`src/rtl/dcmi_pkg.sv`:
```
// dcmi_pkg: width/decimation codes and byte-count helper for the DCMI packer
package dcmi_pkg;
  localparam int PIX_W = 14;
  typedef enum logic [1:0] {DW_8, DW_10, DW_12, DW_14} dw_e;
  typedef enum logic [1:0] {SEL_ALL, SEL_1OF2, SEL_1OF4, SEL_2OF4} sel_e;
  function automatic logic [7:0] bcnt_of(input logic [7:0] k, input logic [1:0] dw);
    return dw == DW_8 ? k : {k[6:0], 1'b0};
  endfunction
endpackage

```
`src/rtl/dcmi_pack_fifo_if.sv`:
```
// dcmi_pack_fifo_if: packed-word valid/ready output bus
interface dcmi_pack_fifo_if #(parameter int OUT_W = 32);
  localparam int BW = $clog2(OUT_W / 8) + 1;
  logic out_vld;
  logic out_rdy;
  logic out_last;
  logic [OUT_W-1:0] out_data;
  logic [BW-1:0] out_bcnt;
  modport master(output out_vld, out_data, out_last, out_bcnt, input out_rdy);
  modport slave(input out_vld, out_data, out_last, out_bcnt, output out_rdy);
endinterface

```
`src/rtl/dcmi_sfifo.sv`:
```
// dcmi_sfifo: synchronous FIFO with simultaneous push/pop and occupancy level
module dcmi_sfifo #(
  parameter int WIDTH = 8,
  parameter int DEPTH = 8
) (
  input  logic pclk,
  input  logic rstn,
  input  logic clr,
  input  logic push,
  input  logic pop,
  input  logic [WIDTH-1:0] din,
  output logic [WIDTH-1:0] dout,
  output logic empty,
  output logic full,
  output logic [$clog2(DEPTH):0] level
);
  localparam int AW = $clog2(DEPTH);
  logic [WIDTH-1:0] mem [DEPTH];
  logic [AW:0] wp, rp;
  logic wr, rd;
  assign empty = wp == rp;
  assign full = (wp[AW] != rp[AW]) && (wp[AW-1:0] == rp[AW-1:0]);
  assign level = wp - rp;
  assign rd = pop && !empty;
  assign wr = push && (!full || rd);
  assign dout = empty ? '0 : mem[rp[AW-1:0]];
  always_ff @(posedge pclk or negedge rstn)
    if (!rstn) begin
      wp <= '0;
      rp <= '0;
    end else if (clr) begin
      wp <= '0;
      rp <= '0;
    end else begin
      wp <= wp + (AW+1)'(wr);
      rp <= rp + (AW+1)'(rd);
    end
  always_ff @(posedge pclk)
    if (wr) mem[wp[AW-1:0]] <= din;
endmodule

```
`src/rtl/dcmi_pack_fifo.sv`:
```
// dcmi_pack_fifo: decimates and packs DCMI pixels into words, buffered in a FIFO
module dcmi_pack_fifo
  import dcmi_pkg::*;
#(
  parameter int OUT_W = 32,
  parameter int DEPTH = 8,
  localparam int AW = $clog2(DEPTH)
) (
  input  logic pclk,
  input  logic rstn,
  input  logic clr,
  input  logic enable,
  input  logic [1:0] data_bus_width,
  input  logic [1:0] byte_sel_mode,
  input  logic byte_sel_start,
  input  logic pix_vld,
  input  logic [PIX_W-1:0] pix_data,
  input  logic line_start,
  input  logic frame_end,
  dcmi_pack_fifo_if.master bus,
  output logic [AW:0] level,
  output logic ovfl_pulse
);
  localparam int BW = $clog2(OUT_W / 8) + 1;
  localparam int FW = OUT_W + BW + 1;
  logic [1:0] phase, ph;
  logic [OUT_W-1:0] sr, ins, wd;
  logic [BW-1:0] cnt, cnt_n, nslots, bcnt;
  logic pv, keep, kept, fe, full_word, push, pop, full, empty;
  logic [FW-1:0] dout;
  always_comb begin
    pv = enable && pix_vld;
    fe = enable && frame_end;
    ph = (enable && line_start) ? 2'd0 : phase;
    keep = byte_sel_mode == SEL_ALL  ? 1'b1 :
           byte_sel_mode == SEL_1OF2 ? ph[0] == byte_sel_start :
           byte_sel_mode == SEL_1OF4 ? ph == {byte_sel_start, 1'b0} :
                                       ph[1] == byte_sel_start;
    kept = pv && keep;
    ins = data_bus_width == DW_8 ? sr | (OUT_W'(pix_data[7:0]) << {cnt, 3'b0})
                                 : sr | (OUT_W'(pix_data) << {cnt, 4'b0});
    nslots = data_bus_width == DW_8 ? BW'(OUT_W / 8) : BW'(OUT_W / 16);
    cnt_n = cnt + BW'(kept);
    wd = kept ? ins : sr;
    full_word = kept && cnt_n == nslots;
    bcnt = BW'(bcnt_of(8'(cnt_n), data_bus_width));
    push = !clr && (full_word || fe);
    pop = bus.out_vld && bus.out_rdy;
    ovfl_pulse = push && full && !pop;
  end
  always_ff @(posedge pclk or negedge rstn)
    if (!rstn) begin
      phase <= '0;
      sr <= '0;
      cnt <= '0;
    end else begin
      phase <= (clr || fe) ? 2'd0 : pv ? ph + 2'd1 : ph;
      sr <= (clr || push) ? '0 : wd;
      cnt <= (clr || push) ? '0 : cnt_n;
    end
  dcmi_sfifo #(.WIDTH(FW), .DEPTH(DEPTH)) u_fifo (
    .pclk(pclk),
    .rstn(rstn),
    .clr(clr),
    .push(push),
    .pop(pop),
    .din({fe, bcnt, wd}),
    .dout(dout),
    .empty(empty),
    .full(full),
    .level(level)
  );
  assign bus.out_vld = !empty;
  assign {bus.out_last, bus.out_bcnt, bus.out_data} = dout;
endmodule

```
`src/flat_wrapper.sv`:
```
// flat-port wrapper written by rule: the top's interface ports become plain ports
module dcmi_pack_fifo_flat import dcmi_pkg::*;
#(
  parameter int OUT_W = 32,
  parameter int DEPTH = 8,
  localparam int AW = $clog2(DEPTH)
)
  (pclk, rstn, clr, enable, data_bus_width, byte_sel_mode, byte_sel_start, pix_vld, pix_data, line_start, frame_end, level, ovfl_pulse, bus_out_vld, bus_out_data, bus_out_last, bus_out_bcnt, bus_out_rdy);
  dcmi_pack_fifo_if #(.OUT_W(OUT_W)) bus_i ();
  input  logic pclk;
  input  logic rstn;
  input  logic clr;
  input  logic enable;
  input  logic [1:0] data_bus_width;
  input  logic [1:0] byte_sel_mode;
  input  logic byte_sel_start;
  input  logic pix_vld;
  input  logic [PIX_W-1:0] pix_data;
  input  logic line_start;
  input  logic frame_end;
  output logic [AW:0] level;
  output logic ovfl_pulse;
  output wire logic [$bits(bus_i.out_vld)-1:0] bus_out_vld;
  output wire logic [$bits(bus_i.out_data)-1:0] bus_out_data;
  output wire logic [$bits(bus_i.out_last)-1:0] bus_out_last;
  output wire logic [$bits(bus_i.out_bcnt)-1:0] bus_out_bcnt;
  input wire logic [$bits(bus_i.out_rdy)-1:0] bus_out_rdy;
  assign bus_out_vld = bus_i.out_vld;
  assign bus_out_data = bus_i.out_data;
  assign bus_out_last = bus_i.out_last;
  assign bus_out_bcnt = bus_i.out_bcnt;
  assign bus_i.out_rdy = bus_out_rdy;
  dcmi_pack_fifo #(.OUT_W(OUT_W), .DEPTH(DEPTH)) u_core (.pclk(pclk), .rstn(rstn), .clr(clr), .enable(enable), .data_bus_width(data_bus_width), .byte_sel_mode(byte_sel_mode), .byte_sel_start(byte_sel_start), .pix_vld(pix_vld), .pix_data(pix_data), .line_start(line_start), .frame_end(frame_end), .bus(bus_i), .level(level), .ovfl_pulse(ovfl_pulse));
endmodule
```
`config.mk`:
```
export PLATFORM = ihp-sg13g2
export DESIGN_NAME = dcmi_pack_fifo_flat
export DESIGN_NICKNAME = d
export VERILOG_FILES = /design/src/rtl/dcmi_pkg.sv /design/src/rtl/dcmi_pack_fifo_if.sv /design/src/rtl/dcmi_sfifo.sv /design/src/rtl/dcmi_pack_fifo.sv /design/src/flat_wrapper.sv
export SDC_FILE = /design/constraint.sdc
export NUM_CORES = 1
export LEC_CHECK = 0
export ABC_AREA = 0
export BUFFER_PORTS_ARGS = -buffer_cell sg13g2_buf_2
export CAP_MARGIN = 20
export CORE_MARGIN = 25
export CORE_UTILIZATION = 35
export DETAILED_ROUTE_END_ITERATION = 10
export HOLD_SLACK_MARGIN = 0.12
export PLACE_DENSITY = 0.48
export SLEW_MARGIN = 15
export SYNTH_ARGS = -nofsm -noshare
export SYNTH_HDL_FRONTEND = slang
export SYNTH_SLANG_ARGS = --single-unit
```
`constraint.sdc`:
```
create_clock -name pclk -period 1.85 [get_ports pclk]
set_input_delay 0 -clock pclk [delete_from_list [all_inputs] [get_ports pclk]]
set_output_delay 0 -clock pclk [all_outputs]
set_load 0.1 [all_outputs]
```
==> reports/metrics.yaml, run 1 <==
synthesis:
  syn_area_um2: 29200
  synth_top_area_share_pct: 56.0
  yosysWarnings: 1
  yosys-top-cells-area: "dfrbpq_1, mux2_1, mux4_1, nand2_1, a21o_1"
  seq_area_frac_synth_pct: 56.0
  ys.flop_type: "dfrbpq_1"
  ys_seq_elements: 333
  syn-mean-instance-area_um2: 25.2
  synth.most_common_cell: "dfrbpq_1"
  synth.distinct_cells: 35
  synth_largest_area_cell: "dfrbpq_1"
  synth_cells: 1157
  ys_top_cells_by_count: "dfrbpq_1, mux2_1, mux4_1"
route:
  wl_per_cell_um: 34.0
  vias: 9679
  vias_per_cell: 5.91
  ant_nets: 0
  dr.pass1.iters: 4
  wl_um: 55600
  drc: 0
  drt_iter0_drc: 369
flow_run:
  cap_viol_max_count: 0
final_layout:
  seq_area_um2: 16300
  multi_input_area_um2: 11200
  fin_area_um2: 36200
  nNetsFinal: 1659
  final_util_pct: 44.4
  diodes: 0
  nFillCells: 4591
  syn_to_final_growth_pct: 24.2
  drive_above_1_share_pct: 13.2
floorplan:
  taps: 0
  core_um2: 81600
  die_h_um: 339
  fp.dieW_um: 339
  placementRows: 75
  die_area_um2: 115000
  start_util_pct: 35.7
  ioPinCount: 69
clock_network:
  worstSkewPairLatency_ns: 0.28
  cts.sinks: 333
  cts-root-buf: "buf_16"
  cts_buffers: 51
  cts_tree: "built"
  cts.clk_slew.worst_paths_ns: 0.02
  cts_max_level: 3
  cts_buffer_depth: 3
global_routing:
  antenna_found_initial: 0
  grt_max_degree: 9
  grt_pass1_vias: 10600
  grt_overflow: 0
  track_usage_pct: 6.27
  grt_pass1_wl_um: 82800
sta:
  fmax_mhz: 575
  maxSlewViolCount: 0
  setup_viol: 0
  hold_viol: 0
  finClkSkew_ns: 0.00685
  finalCritPeriodShare_pct: 94.0
  slew_headroom_pct: 88.1
  worst_pin_slew_ns: 0.299
  drv_fanout: 0
  period_needed_ns: 1.74
place:
  placed_area_um2: 33200
  io_buffers: 68
  hpwl_um: 40900
  routabilityCongestion: 0.454
min_path:
  hp-class: "in -> reg"
power:
  p_clk_share_pct: 37.0
  combPwrFrac_pct: 7.9
  p_leak_uw: 3.12
  switchingPower_uw: 3090
  internal-power_uw: 15200
  switching_share_pct: 16.9
  power_frac_seq_pct: 55.1
  peakVddDrop_mv: 13.0
  powerDensity_nw_per_um2: 504
critical_path:
  reg2reg_setup_slack_ns: 0.11
  cp-start-kind: "flop"
  critPathMaxFanout: 7
  crit_type: "reg -> reg"
  endpoint_kind: "flop"
  cp_data_arrival_time_ns: 1.90
  required_ns: 2.01
status:
  run_status: "finished clean"
==> metal layers <==
| metal | routed length, um | track usage [%] | up-vias |
|---|---|---|---|
| Metal5 | 4 | 0 | - |
| Metal4 | 674 | 0.109 | 4 |
| Metal3 | 24800 | 10.2 | 89 |
| Metal2 | 30100 | 15.2 | 4460 |
| Metal1 | - | - | 5126 |
==> metrics by stage <==
step	hold slack [ns]	power [uW]	cells	setup TNS (ns)	setup WS (ns)
after floorplan	0.0970	11000	1444	0	0.228
final	0.169	18300	1637	0	0.111
after global placement	0.208	11600	1558	0	0.0268
after detailed placement	0.207	11600	1558	0	0.0227
after CTS	0.129	18400	1630	0	0.000721
after global routing	0.154	18700	1637	-0.0211	-0.00930
==> flip-flops by register name (all words and copies together), names as in the netlist <==
signal and count:
u_core.cnt 3, u_core.sr 32, u_core.u_fifo.wp 4, u_core.u_fifo.rp 4
u_core.u_fifo.mem 288, u_core.phase 2
==> power groups by stage <==
| stage | sequential [uW] | combinational (uW) | clock [uW] |
|---|---|---|---|
| final | 10100 | 1450 | 6760 |
| after global routing | 10100 | 1570 | 7110 |
| after CTS | 10100 | 1460 | 6860 |
| after detailed placement | 10100 | 1430 | 0 |
| after global placement | 10100 | 1430 | 0 |
| after floorplan | 10100 | 923 | 0 |
==> cell usage in the layout, fill, tap and decap left out, types with 6 or more instances in the layout <==
cell type	n
buf_1	100
buf_2	76
xnor2_1	9
buf_16	97
nor2b_1	39
inv_1	13
nand3_1	9
dfrbpq_1	333
nand4_1	9
tiehi	288
buf_4	17
and2_1	6
mux4_1	72
a21o_1	36
nor2_1	15
a21oi_1	39
nand2b_1	40
mux2_1	291
nand2_1	66
o21ai_1	19
buf_8	11
dlygate4sd3_1	14
==> kinds of logic (layout without fill, tap and decap cells) <==
kind of cell / Yosys count / in the layout / synth area share, %
AND/OR/NAND/NOR: 211 / 211 / 6.47
XOR/XNOR: 13 / 13 / 0.647
buffers and inverters: 135 / 328 / 5.74
other: 1 / 288 / 0.0249
AO/OA/AOI/OAI: 101 / 101 / 3.63
multiplexers: 363 / 363 / 27.5
flip-flops: 333 / 333 / 56.0
==> cell type report <==
type,instances,area share [%]
tie,288,5.77
multi-input combinational,688,30.9
timing repair buffer,257,10.9
clock buffer,58,7.20
inverter,13,0.195
sequential,333,45.0
==> worst max-delay path: stages (launching register included) <==
cell      delay (ns)
dfrbpq_1        0.18
nor2b_2         0.13
o21ai_1         0.07
a221oi_1        0.23
o21ai_1         0.13
buf_2           0.13
buf_1           0.08
nand4_1         0.04
buf_4           0.15
buf_1           0.26
mux2_1          0.22
==> timing repair <==
action,4_1_cts,5_1_grt
gates resized for setup,15,19
hold buffers,14,0
setup endpoints to repair,35,230
pin swaps,1,6
setup buffers,0,7
hold endpoints to repair,35,0
==> final timing paths <==
| path | depth (start not counted) | start | end |
|---|---|---|---|
| max | 10 | u_core.phase[0] | u_core.u_fifo.mem[4][30] |
| min | 5 | pix_data[11] | u_core.sr[11] |
| max reg2reg | 10 | u_core.phase[0] | u_core.u_fifo.mem[4][30] |
| min reg2reg | 1 | u_core.u_fifo.wp[3] | u_core.u_fifo.wp[3] |
| max in group asynchronous | 3 | rstn | u_core.sr[9] |
| min in group asynchronous | 2 | rstn | u_core.u_fifo.wp[0] |
(Power assumes the default switching activity.)
==> run 2, diff against run 1 <==
PLACE_DENSITY = 0.47   (was 0.48)
RECOVER_POWER = 50   (was unset)
SYNTH_HIERARCHICAL = 1   (was unset)
==> run 2 against run 1 <==
- maximum frequency about the same
- utilization up 0.43 points
- hold slack better by 0.019 ns
- sequential power hardly changed
- via count grew 7.6%
- final area rose by 5.6%
- combinational power down 50%
- register-to-register slack hardly changed
- global-route usage up 0.23 points
- sequential share of layout area is 2.4 points lower
- synthesized cell count grew 8.1%
- critical path type unchanged
- largest cell class unchanged
- highest routed layer is now Metal4
==> reports/metrics.yaml, run 2 <==
place:
  routabilityCongestion: 0.484  # +6.7%
  io_buffers: 68  # unchanged
  hpwl_um: 43500  # +6.5%
  placed_area_um2: 35100  # +5.8%
synthesis:
  syn_area_um2: 30200  # +3.6%
  yosysWarnings: 5  # +4
  ys.flop_type: "dfrbpq_1"
  ys_top_cells_by_count: "dfrbpq_1, mux2_1, buf_1, nand2_1, mux4_1"
  synth.distinct_cells: 36  # +2.9%
  yosys-top-cells-area: "dfrbpq_1, mux2_1, mux4_1, buf_8, a221oi_1"
  synth_largest_area_cell: "dfrbpq_1"
  synth_cells: 1251  # +8.1%
  seq_area_frac_synth_pct: 54.0  # -1.9 points
  synth.most_common_cell: "dfrbpq_1"
  ys_seq_elements: 333  # unchanged
  synth_top_area_share_pct: 54.0  # -1.9 points
  syn-mean-instance-area_um2: 24.1  # -4.2%
global_routing:
  grt_overflow: 0  # unchanged
  grt_pass1_wl_um: 87600  # +5.8%
  antenna_found_initial: 0  # unchanged
  track_usage_pct: 6.50  # +0.23 points
  grt_max_degree: 9  # unchanged
  grt_pass1_vias: 11500  # +8.7%
final_layout:
  syn_to_final_growth_pct: 26.6
  final_common_cell: "dfrbpq_1"
  drive_above_1_share_pct: 15.7  # +2.5 points
  nNetsFinal: 1797  # +8.3%
  fin_area_um2: 38200  # +5.6%
  mostFrequentLayoutCells: "dfrbpq_1, mux2_1, tiehi"
  largest_reg_flops: 288  # unchanged
  diodes: 0  # unchanged
route:
  drc: 0  # unchanged
  wl_metal3_um: 28300  # +14%
  drt_iter0_drc: 363  # -1.6%
  dr.pass1.iters: 7  # +3
  vias: 10400  # +7.6%
  wl_um: 58700  # +5.6%
  drt-metal2-wl_um: 30000  # -0.42%
  ant_nets: 0  # unchanged
  route.metal4.wl_um: 399  # -41%
  vias_per_cell: 5.87  # -0.78%
  wl_per_cell_um: 33.1  # -2.6%
sta:
  period_needed_ns: 1.74  # -0.000109 ns
  hold_viol: 0  # unchanged
  finClkSkew_ns: 0.00769  # +0.000840 ns
  maxSlewViolCount: 0  # unchanged
  setup_viol: 0  # unchanged
  finalCritPeriodShare_pct: 94.0  # about the same
  fmax_mhz: 575  # about the same
  slew_headroom_pct: 82.8  # -5.3 points
  drv_fanout: 0  # unchanged
  final.setup.tns_ns: 0  # unchanged
  worst_pin_slew_ns: 0.431  # +0.132 ns
floorplan:
  core_um2: 85400  # +4.5%
  ioPinCount: 69  # unchanged
  start_util_pct: 35.4  # -0.32 points
  fp.dieW_um: 344  # +1.5%
  placementRows: 77  # +2.7%
  die_h_um: 344  # +1.5%
  taps: 0  # unchanged
  die_area_um2: 118000  # +3.1%
critical_path:
  crit_type: "reg -> reg"
  reg2reg_from: "u_core/phase[1]"
  cp-endpoint: "u_core/u_fifo/mem[4][32]"
  endpoint_kind: "flop"
  cp_data_arrival_time_ns: 1.90  # about the same
  r2r-end: "u_core/u_fifo/mem[4][32]"
  startpoint: "u_core/phase[1]"
  required_ns: 2.01  # about the same
  reg2reg_setup_slack_ns: 0.11  # about the same
  critPathMaxFanout: 6  # -1
  reg2reg_depth: 12  # +2
  cp-start-kind: "flop"
power:
  peakVddDrop_mv: 9.29  # -28%
  p_leak_uw: 3.24  # +3.8%
  powerDensity_nw_per_um2: 457  # -9.5%
  total_power_uw: 17500  # -4.5%
clock_network:
  cts.sinks: 333  # unchanged
  worstSkewPairLatency_ns: 0.28  # about the same
  cts.clk_slew.worst_paths_ns: 0.03  # about the same
  cts_tree: "built"
  cts_max_level: 3  # unchanged
  cts_buffer_depth: 3  # unchanged
  cts-root-buf: "buf_16"
  cts_buffers: 51  # unchanged
min_path:
  hp-class: "in -> reg"
flow_run:
  cap_viol_max_count: 0  # unchanged
status:
  run_status: "finished clean"
## run 2: cell types whose count changed after synthesis, sizes merged, moves of 5 or more
cell    previous run  this run
buf              122       136
a21oi             43        48
nand3              9        21
nor2b             40         8
nand3b             1        21
nand2b            40        57
nand2             67        76
a21o              36         2
inv               13        44
o21ai             19        24
a221oi             2        38
nor2              18        13
or4                0        14
## run 2: per-stage QoR
step | hold WS, ns | setup slack [ns] | std cells | utilization, %
3_3_place_gp | 0.189 | 0.0685 | 1677 | 41.1
4_1_cts | 0.129 | 0.0155 | 1755 | 44.7
3_5_place_dp | 0.194 | 0.00350 | 1677 | 41.1
2_1_floorplan | 0.0528 | -0.508 | 1538 | -
5_1_grt | 0.181 | -0.0278 | 1775 | 44.8
6_report | 0.187 | 0.111 | 1775 | 44.8
## run 2: power by group
part	internal [uW]	total [uW]	switching, uW
combinational	317	722	405
clock	4520	6780	2260
sequential	9910	9950	36.0
## run 2: timing repair
item / CTS / global route
gates resized for setup: 25 / 18
endpoints found under the setup margin: 54 / 296
pin swaps: 1 / 6
endpoints found under the hold margin: 46 / 0
hold buffers: 20 / 0
setup buffers: 0 / 20
## run 2: metal layers
metal	share of wire, %	GRT usage, %
Metal5	0	0
Metal3	48	11.5
Metal2	51	14.8
Metal4	0.68	0.0252
## run 2: cell type report
cell class	instances	area (um2)
Timing Repair Buffer	315	5010
Sequential cell	333	16300
Fill cell	4853	47100
Inverter	44	270
Tie cell	288	2090
Clock buffer	58	2610
Multi-Input combinational cell	737	11900
## run 2: worst min-delay path by stage
stage | slack, ns | startpoint | to | depth (start not counted)
global placement | 0.19 | enable | u_core/phase[1] | 2
global route | 0.18 | enable | u_core/u_fifo/wp[0] | 6
floorplan | 0.05 | clr | u_core/phase[0] | 1
CTS | 0.13 | enable | u_core/u_fifo/wp[0] | 6
detailed placement | 0.19 | clr | u_core/phase[1] | 2
finish | 0.19 | enable | u_core/u_fifo/wp[0] | 6
## run 2: critical path, cell delays in order, from the launching register on
cell      delay [ns]
dfrbpq_1        0.23
and3_1          0.13
a221oi_1        0.07
buf_2           0.10
nand3b_1        0.17
a21oi_2         0.11
nor2b_2         0.15
buf_1           0.10
nand3_1         0.12
buf_1           0.11
buf_8           0.09
buf_4           0.09
mux2_1          0.13
## run 2: logic make-up (layout without fill, tap and decap cells)
logic type	Yosys count	in the layout	synth area share (%)
multiplexers	361	361	26.4
flip-flops	333	333	54.0
AND/OR/NAND/NOR	249	249	7.81
buffers and inverters	180	417	6.90
AO/OA/AOI/OAI	112	112	4.09
XOR/XNOR	15	15	0.721
other	1	288	0.0240
